Note: the PDK is modified. The flow below ran on IHP SG13G2 with a modified .lib file, in which the cells' delays, pin capacitances and power were randomly rescaled. The results are therefore not those of the original IHP SG13G2. The other PDK files (.lef, .gds, wire RC) are unchanged.

==> config.mk <==
export PLATFORM = ihp-sg13g2
export DESIGN_NAME = get_bit
export DESIGN_NICKNAME = d
export VERILOG_FILES = /design/src/rtl/get_bit.sv
export SDC_FILE = /design/constraint.sdc
export NUM_CORES = 1
export LEC_CHECK = 0
export BUFFER_PORTS_ARGS = -buffer_cell sg13g2_buf_2
export CAP_MARGIN = 25
export CORE_MARGIN = 25
export CORE_UTILIZATION = 55
export CTS_CLUSTER_DIAMETER = 50
export DETAILED_ROUTE_END_ITERATION = 8
export LIB_FILES = /design/modified/sg13g2_stdcell_typ_1p20V_25C.lib
export PLACE_DENSITY_LB_ADDON = 0.25
export SLEW_MARGIN = 10
export SYNTH_ARGS = -nofsm -noshare
export SYNTH_HDL_FRONTEND = slang
export SYNTH_SLANG_ARGS = --single-unit
==> constraint.sdc <==
create_clock -name clock -period 3.3 [get_ports clock]
set_input_delay 0 -clock clock [delete_from_list [all_inputs] [get_ports clock]]
set_output_delay 0 -clock clock [all_outputs]
set_load 0.05 [all_outputs]
==> src/rtl/get_bit.sv <==
// get_bit: MSB-first bit-stream field extractor with a 64-bit buffer, byte-wise fill and byte alignment.
// Optional non-consuming 16-bit peek port enabled by defining GET_BIT_PEEK_EN.
module get_bit (
    input  logic        clock,
    input  logic        reset,
    input  logic        in_valid,
    input  logic [31:0] in_data,
    input  logic [2:0]  in_bytes,
    output logic        in_ready,
    input  logic        req_valid,
    input  logic [5:0]  req_size,
    input  logic        req_align,
    output logic        req_ready,
    input  logic        clear,
    output logic        out_valid,
    output logic [31:0] out_val,
    output logic [6:0]  bit_count
`ifdef GET_BIT_PEEK_EN
    ,
    output logic [15:0] peek_val,
    output logic        peek_ok
`endif
);

    logic [63:0] buf_q;
    logic [6:0]  count_q;
    logic [2:0]  pos_q;
    logic        out_valid_q;
    logic [31:0] out_val_q;

    logic [5:0]  sat_size;
    logic [2:0]  align_skip;
    logic [6:0]  consumed;
    logic [6:0]  remaining;
    logic [2:0]  in_len;
    logic        accept_in;
    logic [31:0] in_mask;
    logic [63:0] fill;
    logic [63:0] buf_next;
    logic [6:0]  count_next;
    logic [31:0] field;

    assign sat_size   = (req_size > 6'd32) ? 6'd32 : req_size;
    assign align_skip = 3'd0 - pos_q;
    assign in_ready   = (count_q <= 7'd32);
    assign req_ready  = req_valid && (req_align ? (count_q >= {4'd0, align_skip})
                                                : (count_q >= {1'b0, sat_size}));

    // Byte counts above 4 are clamped so a fill can never push the buffer past 64 bits.
    assign in_len    = (in_bytes > 3'd4) ? 3'd4 : in_bytes;
    assign accept_in = in_valid && in_ready && (in_len != 3'd0);
    assign in_mask   = ~(32'hFFFF_FFFF >> {in_len, 3'b000});

    always_comb begin
        consumed = 7'd0;
        if (req_ready)
            consumed = req_align ? {4'd0, align_skip} : {1'b0, sat_size};
    end

    // Bits past count_q are kept zero, so new bytes can be OR-ed in right after the survivors.
    assign remaining  = count_q - consumed;
    assign fill       = {in_data & in_mask, 32'h0} >> remaining;
    assign buf_next   = (buf_q << consumed) | (accept_in ? fill : 64'h0);
    assign count_next = remaining + (accept_in ? {1'b0, in_len, 3'b000} : 7'd0);
    assign field      = (sat_size == 6'd0) ? 32'h0 : (buf_q[63:32] >> (6'd32 - sat_size));

    always_ff @(posedge clock) begin
        // NOTE: all state uses non-blocking assignments so every register samples pre-edge values.
        if (reset) begin
            buf_q       <= 64'h0;
            count_q     <= 7'd0;
            pos_q       <= 3'd0;
            out_valid_q <= 1'b0;
            out_val_q   <= 32'h0;
        end else if (clear) begin
            buf_q       <= 64'h0;
            count_q     <= 7'd0;
            pos_q       <= 3'd0;
            out_valid_q <= 1'b0;
        end else begin
            buf_q       <= buf_next;
            count_q     <= count_next;
            pos_q       <= pos_q + consumed[2:0];
            out_valid_q <= req_ready && !req_align;
            if (req_ready && !req_align)
                out_val_q <= field;
        end
    end

    assign out_valid = out_valid_q;
    assign out_val   = out_val_q;
    assign bit_count = count_q;

`ifdef GET_BIT_PEEK_EN
    assign peek_val = buf_q[63:48];
    assign peek_ok  = (count_q >= 7'd16);
`endif

endmodule

==> ihp-sg13g2_excerpts/config.mk <==
# Excerpt of ihp-sg13g2/config.mk
# The design's config.mk overrides what is set with ?=.
export DONT_USE_CELLS += \
sg13g2_lgcp_1 \
sg13g2_sighold \
sg13g2_slgcp_1 \
sg13g2_dfrbp_2
export CORE_MARGIN ?= 17.5
export PLACE_DENSITY ?= 0.65
export MIN_ROUTING_LAYER    ?= Metal2
export MAX_ROUTING_LAYER    ?= Metal5
==> ihp-sg13g2_excerpts/tech.lef <==
# Excerpt of ihp-sg13g2/lef/sg13g2_tech.lef
LAYER Metal1
  TYPE ROUTING ;
  DIRECTION HORIZONTAL ;
  PITCH 0.42 ;
  WIDTH 0.16 ;
END Metal1
LAYER Metal2
  TYPE ROUTING ;
  DIRECTION VERTICAL ;
  PITCH 0.48 ;
  WIDTH 0.20 ;
END Metal2
LAYER Metal3
  TYPE ROUTING ;
  DIRECTION HORIZONTAL ;
  PITCH 0.42 ;
  WIDTH 0.20 ;
END Metal3
LAYER Metal4
  TYPE ROUTING ;
  DIRECTION VERTICAL ;
  PITCH 0.48 ;
  WIDTH 0.20 ;
END Metal4
LAYER Metal5
  TYPE ROUTING ;
  DIRECTION HORIZONTAL ;
  PITCH 0.42 ;
  WIDTH 0.20 ;
END Metal5
# Excerpt of ihp-sg13g2/lef/sg13g2_stdcell.lef
SITE CoreSite
  CLASS CORE ;
  SIZE 0.48 BY 3.78 ;
END CoreSite
==> ihp-sg13g2_excerpts/setRC.tcl <==
# Excerpt of ihp-sg13g2/setRC.tcl
# kohm/um and pF/um, for estimates until the routed wires are extracted.
set_layer_rc -layer Metal2 -resistance 2.53519E-03 -capacitance 1.69121E-04
set_layer_rc -layer Metal3 -resistance 1.54329E-03 -capacitance 1.82832E-04
set_layer_rc -layer Metal4 -resistance 6.31424E-04 -capacitance 1.66454E-04
set_layer_rc -layer Metal5 -resistance 6.84051E-04 -capacitance 8.57431E-05
set_wire_rc -signal -resistance 2.07259E-03 -capacitance 1.73072E-04
set_wire_rc -clock -resistance 2.48603E-03 -capacitance 1.44812E-04
==> ihp-sg13g2_excerpts/modified/cells.lib <==
/* modified .lib: these are not the original PDK's values */
/* Excerpt of the modified library that the flow read. Cells: for some kinds of gate, the type with
   the most instances after synthesis of run 1. Some cells of the worst setup path after synthesis
   of run 1 are included. Delay tables are given for some arcs of that path, cut to the rows and
   columns near its slews and loads. Of an arc's conditions, only those that set its delay on the
   path are kept. Further tables are examples, with their first few index points only. Everything
   else is left out. */
/* /design/modified/sg13g2_stdcell_typ_1p20V_25C.lib (modified) */
library (sg13g2_stdcell_typ_1p20V_25C) {
  delay_model : table_lookup;
  capacitive_load_unit (1,pf);
  leakage_power_unit : "1pW";
  time_unit : "1ns";
  voltage_unit : "1V";
  input_threshold_pct_fall : 50;
  input_threshold_pct_rise : 50;
  nom_voltage : 1.2;
  output_threshold_pct_fall : 50;
  output_threshold_pct_rise : 50;
  slew_lower_threshold_pct_fall : 20;
  slew_lower_threshold_pct_rise : 20;
  slew_upper_threshold_pct_fall : 80;
  slew_upper_threshold_pct_rise : 80;
  power_lut_template (POWER_7x7ds1) {
    variable_1 : input_transition_time;
    variable_2 : total_output_net_capacitance;
  }
  lu_table_template (TIMING_DELAY_7x7ds1) {
    variable_1 : input_net_transition;
    variable_2 : total_output_net_capacitance;
  }
  power_lut_template (passive_POWER_7x1ds1) {
    variable_1 : input_transition_time;
  }
  cell (sg13g2_a21oi_1) {
    area : 9.072;
    cell_leakage_power : 75.5548;
    pin (Y) {
      direction : "output";
      function : "!((A1*A2)+B1)";
      max_capacitance : 0.3;
    }
    pin (A1) {
      direction : "input";
      capacitance : 0.00310434;
    }
    pin (A2) {
      direction : "input";
      capacitance : 0.00314097;
    }
    pin (B1) {
      direction : "input";
      capacitance : 0.00296464;
    }
  }
  cell (sg13g2_a22oi_1) {
    area : 10.8486;
    pin (Y) {
      direction : "output";
      function : "!((A1*A2)+(B1*B2))";
      max_capacitance : 0.3;
      timing () {
        related_pin : "B1";
        timing_sense : negative_unate;
        timing_type : combinational;
        when : "(A1 * !A2)";
        cell_rise (TIMING_DELAY_7x7ds1) {
          index_1 ("0.0186, 0.0966, 0.174");
          index_2 ("0.001, 0.0234");
          values ( \
            "0.0718354, 0.238499", \
            "0.110368, 0.283786", \
            "0.136651, 0.327139" \
          );
        }
      }
    }
    pin (A1) {
      direction : "input";
      capacitance : 0.00319672;
    }
    pin (A2) {
      direction : "input";
      capacitance : 0.00318856;
    }
    pin (B1) {
      direction : "input";
      capacitance : 0.00312901;
    }
    pin (B2) {
      direction : "input";
      capacitance : 0.00310585;
    }
  }
  cell (sg13g2_and2_1) {
    area : 9.072;
    cell_leakage_power : 137.61;
    pin (X) {
      direction : "output";
      function : "(A*B)";
      max_capacitance : 0.3;
    }
    pin (A) {
      direction : "input";
      capacitance : 0.00223745;
    }
    pin (B) {
      direction : "input";
      capacitance : 0.00223179;
    }
  }
  cell (sg13g2_and3_2) {
    area : 12.7008;
    pin (X) {
      direction : "output";
      function : "(A*B*C)";
      max_capacitance : 0.6;
      timing () {
        related_pin : "B";
        timing_sense : positive_unate;
        timing_type : combinational;
        cell_fall (TIMING_DELAY_7x7ds1) {
          index_1 ("0.0186, 0.0966");
          index_2 ("0.001, 0.0468");
          values ( \
            "0.0947394, 0.174815", \
            "0.143197, 0.224231" \
          );
        }
      }
    }
    pin (A) {
      direction : "input";
      capacitance : 0.00224792;
    }
    pin (B) {
      direction : "input";
      capacitance : 0.00222108;
    }
    pin (C) {
      direction : "input";
      capacitance : 0.0022245;
    }
  }
  cell (sg13g2_buf_1) {
    area : 7.2576;
    cell_leakage_power : 119.142;
    pin (X) {
      direction : "output";
      function : "A";
      max_capacitance : 0.3;
    }
    pin (A) {
      direction : "input";
      capacitance : 0.00167491;
    }
  }
  cell (sg13g2_buf_4) {
    area : 14.5152;
    pin (X) {
      direction : "output";
      function : "A";
      max_capacitance : 1.2;
      timing () {
        related_pin : "A";
        timing_sense : positive_unate;
        timing_type : combinational;
        cell_rise (TIMING_DELAY_7x7ds1) {
          index_1 ("0.174, 0.3294");
          index_2 ("0.001, 0.0936, 0.156");
          values ( \
            "0.177586, 0.276668, 0.331198", \
            "0.23252, 0.338309, 0.391459" \
          );
        }
      }
    }
    pin (A) {
      direction : "input";
      capacitance : 0.00273959;
    }
  }
  cell (sg13g2_dfrbpq_1) {
    area : 48.9888;
    cell_leakage_power : 362.466;
    pin (Q) {
      direction : "output";
      function : "IQ";
      max_capacitance : 0.3;
      timing () {
        related_pin : "CLK";
        timing_sense : non_unate;
        timing_type : rising_edge;
        cell_rise (TIMING_DELAY_7x7ds1) {
          index_1 ("0.0186, 0.0966");
          index_2 ("0.039, 0.0648");
          values ( \
            "0.24898, 0.316537", \
            "0.284946, 0.352167" \
          );
        }
      }
    }
    pin (CLK) {
      direction : "input";
      capacitance : 0.00207726;
      internal_power () {
        rise_power (passive_POWER_7x1ds1) {
          index_1 ("0.0186, 0.0966, 0.174");
          values ( \
            "0.00817463, 0.00788877, 0.00790831" \
          );
        }
      }
    }
    pin (D) {
      direction : "input";
      capacitance : 0.00106471;
    }
    pin (RESET_B) {
      direction : "input";
      capacitance : 0.00381499;
    }
    ff (IQ,IQN) {
      clear : "RESET_B'";
      clocked_on : "CLK";
      next_state : "D";
    }
  }
  cell (sg13g2_inv_1) {
    area : 5.4432;
    cell_leakage_power : 67.4134;
    pin (Y) {
      direction : "output";
      function : "!(A)";
      max_capacitance : 0.3;
      timing () {
        related_pin : "A";
        timing_sense : negative_unate;
        timing_type : combinational;
        cell_rise (TIMING_DELAY_7x7ds1) {
          index_1 ("0.0186, 0.0966, 0.174");
          index_2 ("0.001, 0.0234, 0.039");
          values ( \
            "0.0355769, 0.146872, 0.221677", \
            "0.0689118, 0.220366, 0.298152", \
            "0.0855646, 0.278582, 0.36544" \
          );
        }
      }
    }
    pin (A) {
      direction : "input";
      capacitance : 0.00220794;
    }
  }
  cell (sg13g2_mux2_1) {
    area : 18.144;
    cell_leakage_power : 312.851;
    pin (X) {
      direction : "output";
      function : "(!S*A0)+(S*A1)";
      max_capacitance : 0.3;
      internal_power () {
        related_pin : "S";
        rise_power (POWER_7x7ds1) {
          index_1 ("0.0186, 0.0966, 0.174");
          index_2 ("0.001, 0.0234");
          values ( \
            "0.0061722, 0.00643101", \
            "0.00611009, 0.00635578", \
            "0.00608888, 0.00628642" \
          );
        }
      }
    }
    pin (A0) {
      direction : "input";
      capacitance : 0.00280836;
    }
    pin (A1) {
      direction : "input";
      capacitance : 0.00291346;
    }
    pin (S) {
      direction : "input";
      capacitance : 0.00510081;
    }
  }
  cell (sg13g2_mux4_1) {
    area : 38.1024;
    pin (X) {
      direction : "output";
      function : "(A0*(!S0*!S1))+(A1*(S0*!S1))+(A2*(!S0*S1))+(A3*(S0*S1))";
      max_capacitance : 0.3;
      timing () {
        related_pin : "S0";
        timing_sense : negative_unate;
        timing_type : combinational;
        when : "(A2 * !A3 * S1)";
        cell_fall (TIMING_DELAY_7x7ds1) {
          index_1 ("0.174, 0.3294, 0.6408");
          index_2 ("0.001, 0.0234, 0.039");
          values ( \
            "0.334994, 0.439116, 0.490582", \
            "0.382934, 0.48681, 0.538067", \
            "0.454556, 0.558778, 0.609864" \
          );
        }
      }
    }
    pin (A0) {
      direction : "input";
      capacitance : 0.00281022;
    }
    pin (A1) {
      direction : "input";
      capacitance : 0.00278734;
    }
    pin (A2) {
      direction : "input";
      capacitance : 0.00280886;
    }
    pin (A3) {
      direction : "input";
      capacitance : 0.00287124;
    }
    pin (S0) {
      direction : "input";
      capacitance : 0.00833127;
    }
    pin (S1) {
      direction : "input";
      capacitance : 0.00506823;
    }
  }
  cell (sg13g2_nand2_1) {
    area : 7.2576;
    cell_leakage_power : 47.9349;
    pin (Y) {
      direction : "output";
      function : "!(A*B)";
      max_capacitance : 0.3;
      timing () {
        related_pin : "A";
        timing_sense : negative_unate;
        timing_type : combinational;
        cell_rise (TIMING_DELAY_7x7ds1) {
          index_1 ("0.0186, 0.0966");
          index_2 ("0.001, 0.0234");
          values ( \
            "0.0256713, 0.0981521", \
            "0.0493873, 0.14635" \
          );
        }
      }
    }
    pin (A) {
      direction : "input";
      capacitance : 0.0026262;
    }
    pin (B) {
      direction : "input";
      capacitance : 0.00271009;
    }
  }
  cell (sg13g2_nor2_1) {
    area : 7.2576;
    cell_leakage_power : 58.8757;
    pin (Y) {
      direction : "output";
      function : "!(A+B)";
      max_capacitance : 0.3;
    }
    pin (A) {
      direction : "input";
      capacitance : 0.00328393;
    }
    pin (B) {
      direction : "input";
      capacitance : 0.00315258;
    }
  }
  cell (sg13g2_nor2b_1) {
    area : 9.072;
    pin (Y) {
      direction : "output";
      function : "!(A+!B_N)";
      max_capacitance : 0.3;
      timing () {
        related_pin : "A";
        timing_sense : negative_unate;
        timing_type : combinational;
        cell_fall (TIMING_DELAY_7x7ds1) {
          index_1 ("0.0186, 0.0966");
          index_2 ("0.001, 0.0234");
          values ( \
            "0.0376076, 0.126785", \
            "0.0740962, 0.206035" \
          );
        }
      }
    }
    pin (A) {
      direction : "input";
      capacitance : 0.00315736;
    }
    pin (B_N) {
      direction : "input";
      capacitance : 0.0024472;
    }
  }
  cell (sg13g2_o21ai_1) {
    area : 9.072;
    cell_leakage_power : 129.173;
    pin (Y) {
      direction : "output";
      function : "!((A1+A2)*B1)";
      max_capacitance : 0.3;
      timing () {
        related_pin : "A2";
        timing_sense : negative_unate;
        timing_type : combinational;
        cell_fall (TIMING_DELAY_7x7ds1) {
          index_1 ("0.0966, 0.174, 0.3294");
          index_2 ("0.001, 0.0234");
          values ( \
            "0.0650682, 0.175491", \
            "0.0782822, 0.205558", \
            "0.0939139, 0.253977" \
          );
        }
      }
      internal_power () {
        related_pin : "B1";
        rise_power (POWER_7x7ds1) {
          index_1 ("0.0186, 0.0966");
          index_2 ("0.001, 0.0234");
          values ( \
            "0.0017434, 0.00227209", \
            "0.00158552, 0.00202911" \
          );
        }
      }
    }
    pin (A1) {
      direction : "input";
      capacitance : 0.00360756;
    }
    pin (A2) {
      direction : "input";
      capacitance : 0.00357444;
    }
    pin (B1) {
      direction : "input";
      capacitance : 0.0034343;
    }
  }
  cell (sg13g2_or3_1) {
    area : 12.7008;
    cell_leakage_power : 137.773;
    pin (X) {
      direction : "output";
      function : "(A+B+C)";
      max_capacitance : 0.3;
    }
    pin (A) {
      direction : "input";
      capacitance : 0.00290554;
    }
    pin (B) {
      direction : "input";
      capacitance : 0.00283095;
    }
    pin (C) {
      direction : "input";
      capacitance : 0.00269145;
    }
  }
  cell (sg13g2_or4_1) {
    area : 14.5152;
    pin (X) {
      direction : "output";
      function : "(A+B+C+D)";
      max_capacitance : 0.3;
      timing () {
        related_pin : "A";
        timing_sense : positive_unate;
        timing_type : combinational;
        cell_fall (TIMING_DELAY_7x7ds1) {
          index_1 ("0.0186, 0.0966");
          index_2 ("0.001, 0.0234, 0.039");
          values ( \
            "0.316752, 0.464596, 0.534404", \
            "0.361267, 0.509075, 0.580105" \
          );
        }
      }
    }
    pin (A) {
      direction : "input";
      capacitance : 0.00289839;
    }
    pin (B) {
      direction : "input";
      capacitance : 0.00279681;
    }
    pin (C) {
      direction : "input";
      capacitance : 0.00276012;
    }
    pin (D) {
      direction : "input";
      capacitance : 0.00266816;
    }
  }
  cell (sg13g2_tiehi) {
    area : 7.2576;
    cell_leakage_power : 69.6793;
    pin (L_HI) {
      direction : "output";
      function : "1";
    }
  }
  cell (sg13g2_xnor2_1) {
    area : 14.5152;
    cell_leakage_power : 132.442;
    pin (Y) {
      direction : "output";
      function : "!(A^B)";
      max_capacitance : 0.3;
      timing () {
        related_pin : "A";
        timing_sense : non_unate;
        timing_type : combinational;
        cell_rise (TIMING_DELAY_7x7ds1) {
          index_1 ("0.0186, 0.0966");
          index_2 ("0.001, 0.0234");
          values ( \
            "0.0582038, 0.199464", \
            "0.0876734, 0.233884" \
          );
        }
      }
    }
    pin (A) {
      direction : "input";
      capacitance : 0.00511583;
    }
    pin (B) {
      direction : "input";
      capacitance : 0.00463036;
    }
  }
}
(results with the modified .lib)
# Cells and area after synthesis of run 1, for the excerpt's cell types
[synth_cells_by_type]
columns = ["cell", "count", "total_area_um2"]
rows = [
  ["o21ai_1", 253, 2295.2],
  ["nor2_1", 228, 1654.7],
  ["buf_1", 211, 1531.4],
  ["mux2_1", 201, 3646.9],
  ["nand2_1", 167, 1212.0],
  ["a21oi_1", 120, 1088.6],
  ["a22oi_1", 109, 1182.5],
  ["dfrbpq_1", 107, 5241.8],
  ["inv_1", 70, 381.0],
  ["and2_1", 68, 616.9],
  ["buf_4", 46, 667.7],
  ["nor2b_1", 42, 381.0],
  ["mux4_1", 38, 1447.9],
  ["or3_1", 30, 381.0],
  ["or4_1", 29, 420.9],
  ["xnor2_1", 19, 275.8],
  ["and3_2", 2, 25.4],
  ["tiehi", 1, 7.3],
  ["types not in the excerpt (22)", 595, 6892.9],
  ["all cells", 2336, 29351.1],
]

# Cell delays on the worst setup path before layout of run 1
# Ideal clock, no wire load.
[synth_launch]
path_kind = "register to register"
launch_clock_arrival_ns = 0.0000
[synth_path_arcs]
columns = ["cell", "arc", "edge_in_out", "input_slew_ns", "load_cap_pF", "arc_delay_ns"]
rows = [
  ["dfrbpq_1", "CLK->Q", "rise->rise", 0.0000, 0.0529, 0.2767],
  ["buf_4", "A->X", "rise->rise", 0.2079, 0.0222, 0.2125],
  ["nor2b_1", "A->Y", "rise->fall", 0.0593, 0.0061, 0.0822],
  ["mux2_1", "A0->X", "fall->fall", 0.0585, 0.0057, 0.1663],
  ["or4_1", "A->X", "fall->fall", 0.0561, 0.0048, 0.3634],
  ["and3_2", "B->X", "fall->fall", 0.0815, 0.0062, 0.1431],
  ["buf_8", "A->X", "fall->fall", 0.0339, 0.0279, 0.0998],
  ["buf_8", "A->X", "fall->fall", 0.0331, 0.0324, 0.1013],
  ["buf_8", "A->X", "fall->fall", 0.0351, 0.0383, 0.1051],
  ["buf_8", "A->X", "fall->fall", 0.0379, 0.0370, 0.1062],
  ["nor2_2", "A->Y", "fall->rise", 0.0374, 0.0149, 0.1507],
  ["buf_2", "A->X", "rise->rise", 0.1430, 0.0821, 0.2870],
  ["mux4_1", "S0->X", "rise->fall", 0.2198, 0.0029, 0.3578],
  ["mux2_1", "A1->X", "fall->fall", 0.0531, 0.0030, 0.1518],
  ["a22oi_1", "B1->Y", "fall->rise", 0.0464, 0.0038, 0.1065],
  ["o21ai_1", "A2->Y", "rise->fall", 0.0994, 0.0029, 0.0748],
  ["a221oi_1", "C1->Y", "fall->rise", 0.0467, 0.0031, 0.1092],
  ["a21oi_1", "A1->Y", "rise->fall", 0.1398, 0.0011, 0.0998],
]
[synth_capture]
arrival_time_ns = 2.9943
required_time_ns = 3.1747
setup_slack_ns = 0.1804

(results with the modified .lib)
==> results of run 1 <==
## worst paths after layout
check	from	end	slack, ns
worst max register to register	bit_count[4]$_SDFF_PP0_	buf_q[32]$_SDFF_PP0_	0.03
worst min-delay path	in_bytes[0]	bit_count[3]$_SDFF_PP0_	0.07
worst min register to register	out_val[24]$_SDFFE_PP0P_	out_val[24]$_SDFFE_PP0P_	0.30
worst max-delay path	bit_count[4]$_SDFF_PP0_	buf_q[32]$_SDFF_PP0_	0.03
## registers in the layout, indices dropped and copies added (netlist names)
name and flops:
out_val 32, pos_q 3, bit_count 7, out_valid 1
buf_q 64
## where the power goes
part | internal, mW | switching, mW
combinational | 0.857 | 1.29
sequential | 1.37 | 0.0764
clock | 0.737 | 0.364
total | 2.97 | 1.73
## cells in the mapped netlist
library cell	n	share of area [%]
sg13g2_xor2_1	2	0.099
sg13g2_a21oi_2	4	0.20
sg13g2_nor3_1	49	1.5
sg13g2_nand3b_1	3	0.13
sg13g2_o21ai_1	253	7.8
sg13g2_buf_8	33	2.7
sg13g2_tiehi	1	0.025
sg13g2_a22oi_1	109	4.0
sg13g2_xnor2_1	19	0.94
sg13g2_inv_1	70	1.3
sg13g2_nor4_2	7	0.52
sg13g2_or3_1	30	1.3
sg13g2_dfrbpq_1	107	18
sg13g2_buf_16	2	0.31
sg13g2_and2_1	68	2.1
sg13g2_nor3_2	5	0.28
sg13g2_nor2b_1	42	1.3
sg13g2_buf_4	46	2.3
sg13g2_nand4_1	91	3.4
sg13g2_buf_2	82	2.5
sg13g2_nand2_1	167	4.1
sg13g2_or2_1	29	0.90
sg13g2_a21o_1	39	1.7
sg13g2_inv_2	4	0.099
sg13g2_and3_1	16	0.69
sg13g2_nor2_2	8	0.30
sg13g2_nand3_1	82	2.5
sg13g2_nor4_1	18	0.67
sg13g2_buf_1	211	5.2
sg13g2_or4_1	29	1.4
sg13g2_a21oi_1	120	3.7
sg13g2_and3_2	2	0.087
sg13g2_and4_1	3	0.15
sg13g2_nor2b_2	3	0.13
sg13g2_nand2b_1	50	1.5
sg13g2_mux4_1	38	4.9
sg13g2_mux2_1	201	12
sg13g2_a221oi_1	62	3.1
sg13g2_nand2_2	3	0.11
sg13g2_nor2_1	228	5.6
## what timing repair did
item                                   CTS  global route
hold buffers                             1             0
pin swaps                               15           131
setup buffers                           18           103
setup endpoints to repair               46            79
gates resized for setup                 20           239
endpoints found under the hold margin    2             0
## per-layer routing
layer | wire [microns] | part of all wire (%) | vias to the layer above | GRT usage (%)
Metal1 | - | - | 9436 | -
Metal2 | 39760 | 43 | 9568 | 34.70
Metal3 | 38680 | 41 | 1893 | 21.82
Metal4 | 14470 | 15 | 80 | 2.771
Metal5 | 642 | 0.69 | - | 0.1246
## final cells by class
cell class                      instances  area (sq um)  area share, %
Clock buffer                           17         749.3          2.163
Multi-Input combinational cell       1780         20190          58.28
Tie cell                              107         776.6          2.242
Inverter                               74         413.7          1.194
Clock inverter                          5         27.22        0.07856
Sequential cell                       107          5251          15.16
Timing Repair Buffer                  826          7234          20.88
## cell families (layout without fill, tap and decap cells)
logic type                Yosys count  count (layout)
and+or+nand+nor                   933             933
AOI/OAI and AO/OA                 587             587
xor gates and xnor gates           21              21
other                               1             107
muxes                             239             239
buffers and inverters             448             922
DFF                               107             107
## worst max-delay path: stages (launching register included)
cell and delay [ns]:
sg13g2_dfrbpq_2 0.19, sg13g2_or2_1 0.22, sg13g2_nor4_2 0.28, sg13g2_a21oi_2 0.15, sg13g2_buf_8 0.13, sg13g2_or2_1 0.22
sg13g2_buf_2 0.16, sg13g2_buf_8 0.12, sg13g2_buf_2 0.12, sg13g2_buf_2 0.14, sg13g2_nand4_1 0.07, sg13g2_nand4_1 0.20
sg13g2_a21o_2 0.27, sg13g2_mux4_1 0.35, sg13g2_a221oi_1 0.32, sg13g2_a21oi_1 0.17
==> results.md, run 1 <==
* Initial Utilization at 56.18%
* Post-route core utilization at 66.30%
* Total die area at 78980 sq um
* I/O pin total at 89
* Synthesized flop and latch total at 107
* Detailed Place HPWL at 76.14 mm
* Layout Nets at 2960
* Die H at 281.0 microns
* Max-fanout violation count at 1
* Violated checks: max-fanout violations
* Final setup violating endpoints at 0
* Status: finished, violations left
* TritonCTS Buffers at 17
* WHS at 0.07405 ns
* Xor/xnor share of the synthesized area at 1.039%
* Post-route design area at 34640 sq um
* WL/cell at 32.08 microns
* DP Worst Slack at -0.4518 ns
* RSZ-0062 raised after global routing: yes
* Standard-cell rows at 60
* CTS tree: done
* Slew Limit Fails at 0
* Compound-gate portion of the synthesized area at 20.51%
* Most used cells in the layout excluding fill and tap cells: sg13g2_buf_1, sg13g2_buf_2, sg13g2_o21ai_1
* Final hold violation count at 0
* R2R depth at 15
* Endpoint arrival time on the critical path at 3.48 ns
* Length of the first detailed-routing pass in iterations at 5
* Count of input and output buffers at 88
* Wire length of the first global-routing pass at 134.8 mm
* Worst clock skew at 0.007176 ns
* Leakage power at 1435 nW
* Total of fill cells in the finished design at 2762
* Worst Path Max Fanout at 8
* Standard cell core area at 52250 sq um
* Transition time of the tightest slew-check pin at 0.6733 ns
* Largest family of logic cells by synthesized area: simple AND/OR/NAND/NOR gates
* Period Utilization, post-route at 98.99%
* Drt total wl at 93.55 mm
* Gpl congestion at 0.6704
* Number of standard cells after synthesis at 2336
* Area share of and/or/nand/nor cells after synthesis at 28.83%
* Ratio of routed vias to standard cells at 7.194
* Antenna violations before repair at 0
* Sequential cell area fraction in the yosys report at 17.86%
* Total instance count after detailed placement at 2775
* Area added between synthesis and finish at 18.01%
* Clock-pin slew on the worst setup and hold paths at 0.04 ns
* Maximum clock insertion buffer count at 2
* Category of the critical setup timing path: flop to flop
* Worst rel slew slack at 73.15%
* PwrDens at 135.5 nW/um^2
* Depth of the worst hold-timing path at 4
* Die boundary width at 281.0 microns
* Req. time, crit path at 3.51 ns
* Synthesized area per cell at 12.57 sq um
* GRT Total Usage at 14.46%
* Class of the tightest hold or removal check: input port to flop
* Final ANT Viol Nets at 0
* Number of design rule violations left after detail routing at 0
* H-tree Lvls at 4
* Post-layout power at 4.693 mW
* Final instance count without filler cells at 2916
* Placed Instance Area at 31820 sq um
* DR iter-0 viols at 2375
* Shortest period the worst path allows at 3.267 ns
* Number of tap cells inserted at 0
* Largest vdd supply drop at 3560 uV
* Largest net degree at the start of global routing at 17
* MaxCap Viol Count at 0
* Root buf cell: sg13g2_buf_8
* # clock sinks at 107
* Crit end category: flop
* Aggregate global routing overflow at 0
* Most common cell after layout, fill and taps aside: sg13g2_buf_1
* Via count of the first global-routing pass at 18.59k
* Setup ws final at 0.03338 ns
* Mux share of post-synthesis cell area at 17.36%
* Insertion delay to the later sink of the worst-skew pair at 0.34 ns
* Critical path startpoint category: flop
* Synth unique cells at 40
* Total Negative Setup Slacks at 0 ns
* Number of warning messages in the yosys log at 1
* Vias after detailed routing at 20.98k
* Antenna Cells at 0
* Post-Synthesis Cell Area at 29360 sq um
* Share of cells above drive strength 1 at 15.57%
* Timing-limited maximum frequency at 0.3061 GHz
No activity file was read; power rests on OpenSTA's default activity.
==> inputs of run 2 (changes only) <==
--- a/config.mk
+++ b/config.mk
@@ -7,8 +7,10 @@
 export LEC_CHECK = 0
 export BUFFER_PORTS_ARGS = -buffer_cell sg13g2_buf_2
 export CAP_MARGIN = 25
+export CELL_PAD_IN_SITES_DETAIL_PLACEMENT = 0
+export CELL_PAD_IN_SITES_GLOBAL_PLACEMENT = 1
 export CORE_MARGIN = 25
-export CORE_UTILIZATION = 55
+export CORE_UTILIZATION = 50
 export CTS_CLUSTER_DIAMETER = 50
 export DETAILED_ROUTE_END_ITERATION = 8
 export LIB_FILES = /design/modified/sg13g2_stdcell_typ_1p20V_25C.lib
(results with the modified .lib)
==> results.md, run 2 (synthesis results as in run 1) <==
* Area added between synthesis and finish at 21.32%
* Largest vdd supply drop at 3689 uV
* Die H at 292.3 microns
* Total Negative Setup Slacks at -0.3986 ns
* Wire length of the first global-routing pass at 142.0 mm
* Maximum clock insertion buffer count at 2
* Drt total wl at 100.2 mm
* GRT Total Usage at 14.58%
* Transition time of the tightest slew-check pin at 0.6577 ns
* Final hold violation count at 0
* CTS tree: done
* Number of tap cells inserted at 0
* Flip-flop count of the largest register after layout at 64
* Antenna Cells at 0
* Root buf cell: sg13g2_buf_8
* Detailed Place HPWL at 82.04 mm
* I/O pin total at 89
* Die boundary width at 292.3 microns
* Most used cells in the layout excluding fill and tap cells: sg13g2_buf_1, sg13g2_buf_2, sg13g2_o21ai_1
* H-tree Lvls at 4
* MaxCap Viol Count at 0
* Placed Instance Area at 32090 sq um
* Total instance count after detailed placement at 2806
* Share of cells above drive strength 1 at 17.65%
* Insertion delay to the later sink of the worst-skew pair at 0.35 ns
* Worst rel slew slack at 73.77%
* Worst clock skew at 0.01024 ns
* Shortest period the worst path allows at 3.426 ns
* Total of fill cells in the finished design at 3245
* Via count of the first global-routing pass at 19.27k
* Critical path startpoint category: flop
* Final setup violating endpoints at 13
* Most common cell after layout, fill and taps aside: sg13g2_buf_1
* Req. time, crit path at 3.52 ns
* Gpl congestion at 0.6378
* DR iter-0 viols at 2236
* Setup ws final at -0.1258 ns
* RSZ-0062 raised after global routing: yes
* Final instance count without filler cells at 2963
* Final ANT Viol Nets at 0
* Max-fanout violation count at 1
* Count of input and output buffers at 88
* Timing-limited maximum frequency at 0.2919 GHz
* Post-route core utilization at 61.94%
* Number of design rule violations left after detail routing at 0
* WL/cell at 33.82 microns
* Slew Limit Fails at 0
* Worst Path Max Fanout at 8
* PwrDens at 136.2 nW/um^2
* Initial Utilization at 51.06%
* Endpoint arrival time on the critical path at 3.64 ns
* Period Utilization, post-route at 103.8%
* Length of the first detailed-routing pass in iterations at 6
* Crit end category: flop
* Violated checks: max-fanout violations, negative setup slack
* Top reg by flops: buf_q
* Category of the critical setup timing path: flop to flop
* Total die area at 85440 sq um
* Post-route design area at 35610 sq um
* Status: finished, violations left
* # clock sinks at 107
* Clock-pin slew on the worst setup and hold paths at 0.04 ns
* Class of the tightest hold or removal check: input port to flop
* Antenna violations before repair at 0
* Standard-cell rows at 63
* TritonCTS Buffers at 17
* Leakage power at 1745 nW
* Ratio of routed vias to standard cells at 7.019
* DP Worst Slack at -0.2913 ns
* Vias after detailed routing at 20.80k
* Layout Nets at 3007
* Aggregate global routing overflow at 0
* Largest net degree at the start of global routing at 17
* Standard cell core area at 57500 sq um
==> run 2: cell types whose count changed in the layout (fill, tap and decap cells not counted), moves of 6 or more <==
| cell | delta |
|---|---|
| sg13g2_buf_1 | +10 |
| sg13g2_buf_2 | +16 |
| sg13g2_buf_8 | +16 |
| sg13g2_a21oi_2 | +13 |
| sg13g2_a21oi_1 | -13 |
| sg13g2_nor2_2 | +6 |
| sg13g2_nor2_1 | -6 |
==> run 2: per-layer routing <==
layer	global-route usage (%)	share of wire [%]	wire length, microns	up-vias
Metal1	-	-	-	9523
Metal2	32.08	41	41430	9554
Metal3	25.56	47	47240	1578
Metal4	1.058	10	10060	141
Metal5	0.2703	1.5	1485	-
==> run 2: layout make-up <==
cell class	count	area [sq um]	share of cell area, %
clock buffers	17	749.3	2.104
clock inverters	5	27.22	0.07642
inverters	74	415.5	1.167
multi-input cells	1780	20340	57.11
flip-flops and latches	107	5249	14.74
tie cells	107	776.6	2.181
repair buffers	873	8056	22.62
==> run 2: timing repair <==
| item | 4_1_cts | 5_1_grt |
|---|---|---|
| pin swaps | 40 | 123 |
| resized for setup | 62 | 273 |
| setup buffers | 41 | 108 |
| endpoints found under the setup margin | 56 | 64 |
| endpoints found under the hold margin | 4 | 0 |
| hold buffers | 1 | 0 |
| gates cloned | 0 | 0 |
==> run 2: final timing paths <==
path	startpoint	to	slack, ns	cells after the start
setup / recovery	bit_count[1]$_SDFF_PP0_	buf_q[57]$_SDFF_PP0_	-0.13	15
hold / removal	in_bytes[0]	bit_count[3]$_SDFF_PP0_	0.13	4
setup reg to reg	bit_count[1]$_SDFF_PP0_	buf_q[57]$_SDFF_PP0_	-0.13	15
hold reg to reg	out_val[26]$_SDFFE_PP0P_	out_val[26]$_SDFFE_PP0P_	0.30	2
==> run 2: per-stage QoR <==
step | hold slack (ns) | power, mW
floorplan | 0.2435 | 2.719
global placement | 0.2878 | 3.348
detailed placement | 0.2929 | 3.367
CTS | 0.03295 | 4.522
global route | 0.08747 | 5.028
finish | 0.1298 | 4.852
==> run 2: power by group <==
part           internal (mW)  switching [mW]
clock                  0.737           0.360
combinational          0.950            1.34
sequential              1.37          0.0893
==> run 2: critical path, stage by stage (launching register included) <==
cell and delay [ns]:
sg13g2_dfrbpq_2 0.19, sg13g2_buf_2 0.15, sg13g2_nor4_2 0.23, sg13g2_or4_1 0.26
sg13g2_and3_2 0.26, sg13g2_buf_8 0.15, sg13g2_or3_1 0.22, sg13g2_buf_1 0.15
sg13g2_and2_2 0.21, sg13g2_mux4_1 0.27, sg13g2_and2_2 0.19, sg13g2_buf_8 0.11
sg13g2_mux2_2 0.21, sg13g2_a221oi_1 0.39, sg13g2_buf_2 0.23, sg13g2_a21oi_2 0.07
==> inputs of run 3 (changes only) <==
--- a/config.mk
+++ b/config.mk
@@ -9,13 +9,13 @@
 export CAP_MARGIN = 25
 export CELL_PAD_IN_SITES_DETAIL_PLACEMENT = 0
 export CELL_PAD_IN_SITES_GLOBAL_PLACEMENT = 1
+export CORE_ASPECT_RATIO = 1.25
 export CORE_MARGIN = 25
 export CORE_UTILIZATION = 50
 export CTS_CLUSTER_DIAMETER = 50
 export DETAILED_ROUTE_END_ITERATION = 8
 export LIB_FILES = /design/modified/sg13g2_stdcell_typ_1p20V_25C.lib
 export PLACE_DENSITY_LB_ADDON = 0.25
-export SLEW_MARGIN = 10
 export SYNTH_ARGS = -nofsm -noshare
 export SYNTH_HDL_FRONTEND = slang
 export SYNTH_SLANG_ARGS = --single-unit
(results with the modified .lib)
==> results.md, run 3 (synthesis results as in run 1) <==
* Status: finished, violations left
* Violated checks: max-fanout violations, negative setup slack
* Post-layout power at 4.831 mW
* H-tree Lvls at 4
* Antenna violations before repair at 0
* Largest net degree at the start of global routing at 17
* Crit-path slowest cell: sg13g2_or4_1
* Final setup violating endpoints at 3
* List of cells traversed by the critical path: nor2_1 -> or3_1 -> a221oi_1 -> buf_2 -> buf_1 -> o21ai_1 -> buf_8 -> buf_1 -> buf_1 -> or4_1 -> nand4_1 -> buf_2 -> a22oi_1 -> buf_2 -> buf_8 -> a221oi_1 -> a21o_2 -> a221oi_1 -> nor2_1
* I/O pin total at 89
* Critical path startpoint category: flop
* Post-route core utilization at 61.79%
* Final ANT Viol Nets at 0
* Vias after detailed routing at 21.49k
* Number of design rule violations left after detail routing at 0
* MaxCap Viol Count at 0
* Clock-pin slew on the worst setup and hold paths at 0.04 ns
* Worst rel slew slack at 69.98%
* Total of fill cells in the finished design at 3270
* Placed Instance Area at 32190 sq um
* RSZ-0062 raised after global routing: yes
* Most used cells in the layout excluding fill and tap cells: sg13g2_buf_1, sg13g2_buf_2, sg13g2_o21ai_1
* DR iter-0 viols at 2353
* GRT Total Usage at 14.65%
* PwrDens at 134.9 nW/um^2
* Length of the first detailed-routing pass in iterations at 5
* WHS at 0.09834 ns
* Largest vdd supply drop at 7250 uV
* Category of the critical setup timing path: flop to flop
* Layout Nets at 3028
* Worst clock skew at 0.005952 ns
* Standard-cell rows at 71
* Standard cell core area at 57970 sq um
* Leakage power at 1772 nW
* Worst Path Max Fanout at 5
* Timing-limited maximum frequency at 0.2963 GHz
* Ratio of routed vias to standard cells at 7.201
* Period Utilization, post-route at 102.3%
* Slew Limit Fails at 0
* Setup ws final at -0.07457 ns
* Maximum clock insertion buffer count at 2
* Antenna Cells at 0
* Die boundary width at 266.7 microns
* Crit end category: flop
* Max-fanout violation count at 1
* TritonCTS Buffers at 17
* DP Worst Slack at -0.3349 ns
* Largest stage delay on the critical path at 0.32 ns
* Die H at 320.9 microns
* Transition time of the tightest slew-check pin at 0.7528 ns
* Top reg by flops: buf_q
* Insertion delay to the later sink of the worst-skew pair at 0.35 ns
* Via count of the first global-routing pass at 18.92k
* Root buf cell: sg13g2_buf_8
* Wire length of the first global-routing pass at 142.9 mm
* WL/cell at 33.90 microns
* Drt total wl at 101.2 mm
* Shortest period the worst path allows at 3.375 ns
* Req. time, crit path at 3.50 ns
* Detailed Place HPWL at 83.69 mm
* Share of cells above drive strength 1 at 17.66%
* Total die area at 85590 sq um
* Endpoint arrival time on the critical path at 3.57 ns
* Post-route design area at 35820 sq um
* # clock sinks at 107
* Number of tap cells inserted at 0
* Flip-flop count of the largest register after layout at 64
* Count of input and output buffers at 88
* Aggregate global routing overflow at 0
* CTS tree: done
* Initial Utilization at 50.64%
* Final hold violation count at 0
* Class of the tightest hold or removal check: input port to flop
* Area added between synthesis and finish at 22.02%
* Gpl congestion at 0.5825
* Most common cell after layout, fill and taps aside: sg13g2_buf_1
-- run 3: cell types whose count changed in the layout (fill, tap and decap cells not counted), sizes merged --
cell / change
buf: +21
-- run 3: critical path, delay by kind of cell (launching register included) --
family	cells	cell delay [ns]
buffers and inverters	8	0.98
flip-flops	1	0.20
AND/OR/NAND/NOR	5	0.94
AO/OA/AOI/OAI	6	1.10
-- run 3: report_power, final --
part	total (mW)	switching, mW	internal [mW]
clock network	1.08	0.346	0.738
logic	2.28	1.33	0.958
registers	1.46	0.0903	1.37
-- run 3: per-layer routing --
| layer | vias to the layer above | global-route usage [%] | routed length (microns) |
|---|---|---|---|
| Metal5 | - | 0 | 256 |
| Metal4 | 55 | 5.523 | 18940 |
| Metal3 | 1886 | 18.28 | 36220 |
| Metal2 | 9961 | 37.59 | 45740 |
| Metal1 | 9585 | - | - |
-- run 3: cell type report --
cell class                      instances  area, sq um  share of cell area [%]
Clock inverter                          5        27.22                 0.07598
Multi-Input combinational cell       1780        20330                   56.77
Clock buffer                           17        749.3                   2.092
Timing Repair Buffer                  894         8263                   23.07
Tie cell                              107        776.6                   2.168
Inverter                               74        420.9                   1.175
Sequential cell                       107         5247                   14.65
-- run 3: path summary, 6_finish.rpt --
path	start	endpoint	slack, ns	cells after the start
hold / removal	in_bytes[0]	bit_count[3]$_SDFF_PP0_	0.1	4
setup / recovery	pos_q[1]$_SDFF_PP0_	buf_q[54]$_SDFF_PP0_	-0.07	19
hold reg to reg	out_val[24]$_SDFFE_PP0P_	out_val[24]$_SDFFE_PP0P_	0.30	2
setup reg to reg	pos_q[1]$_SDFF_PP0_	buf_q[54]$_SDFF_PP0_	-0.07	19
-- run 3: through the flow --
step / instances / TNS [ns]
2_1_floorplan: 2442 / 0
5_1_grt: 2984 / -4.134
3_3_place_gp: 2819 / -1.524
6_report: 2984 / -0.1254
4_1_cts: 2874 / -0.08357
3_5_place_dp: 2820 / -2.375
-- run 3: timing repair --
action / CTS / global route
gates cloned: 0 / 0
setup buffers: 31 / 117
hold endpoints to repair: 2 / 0
setup endpoints to repair: 47 / 66
hold buffers: 1 / 0
pin swaps: 29 / 145
resized for setup: 55 / 279
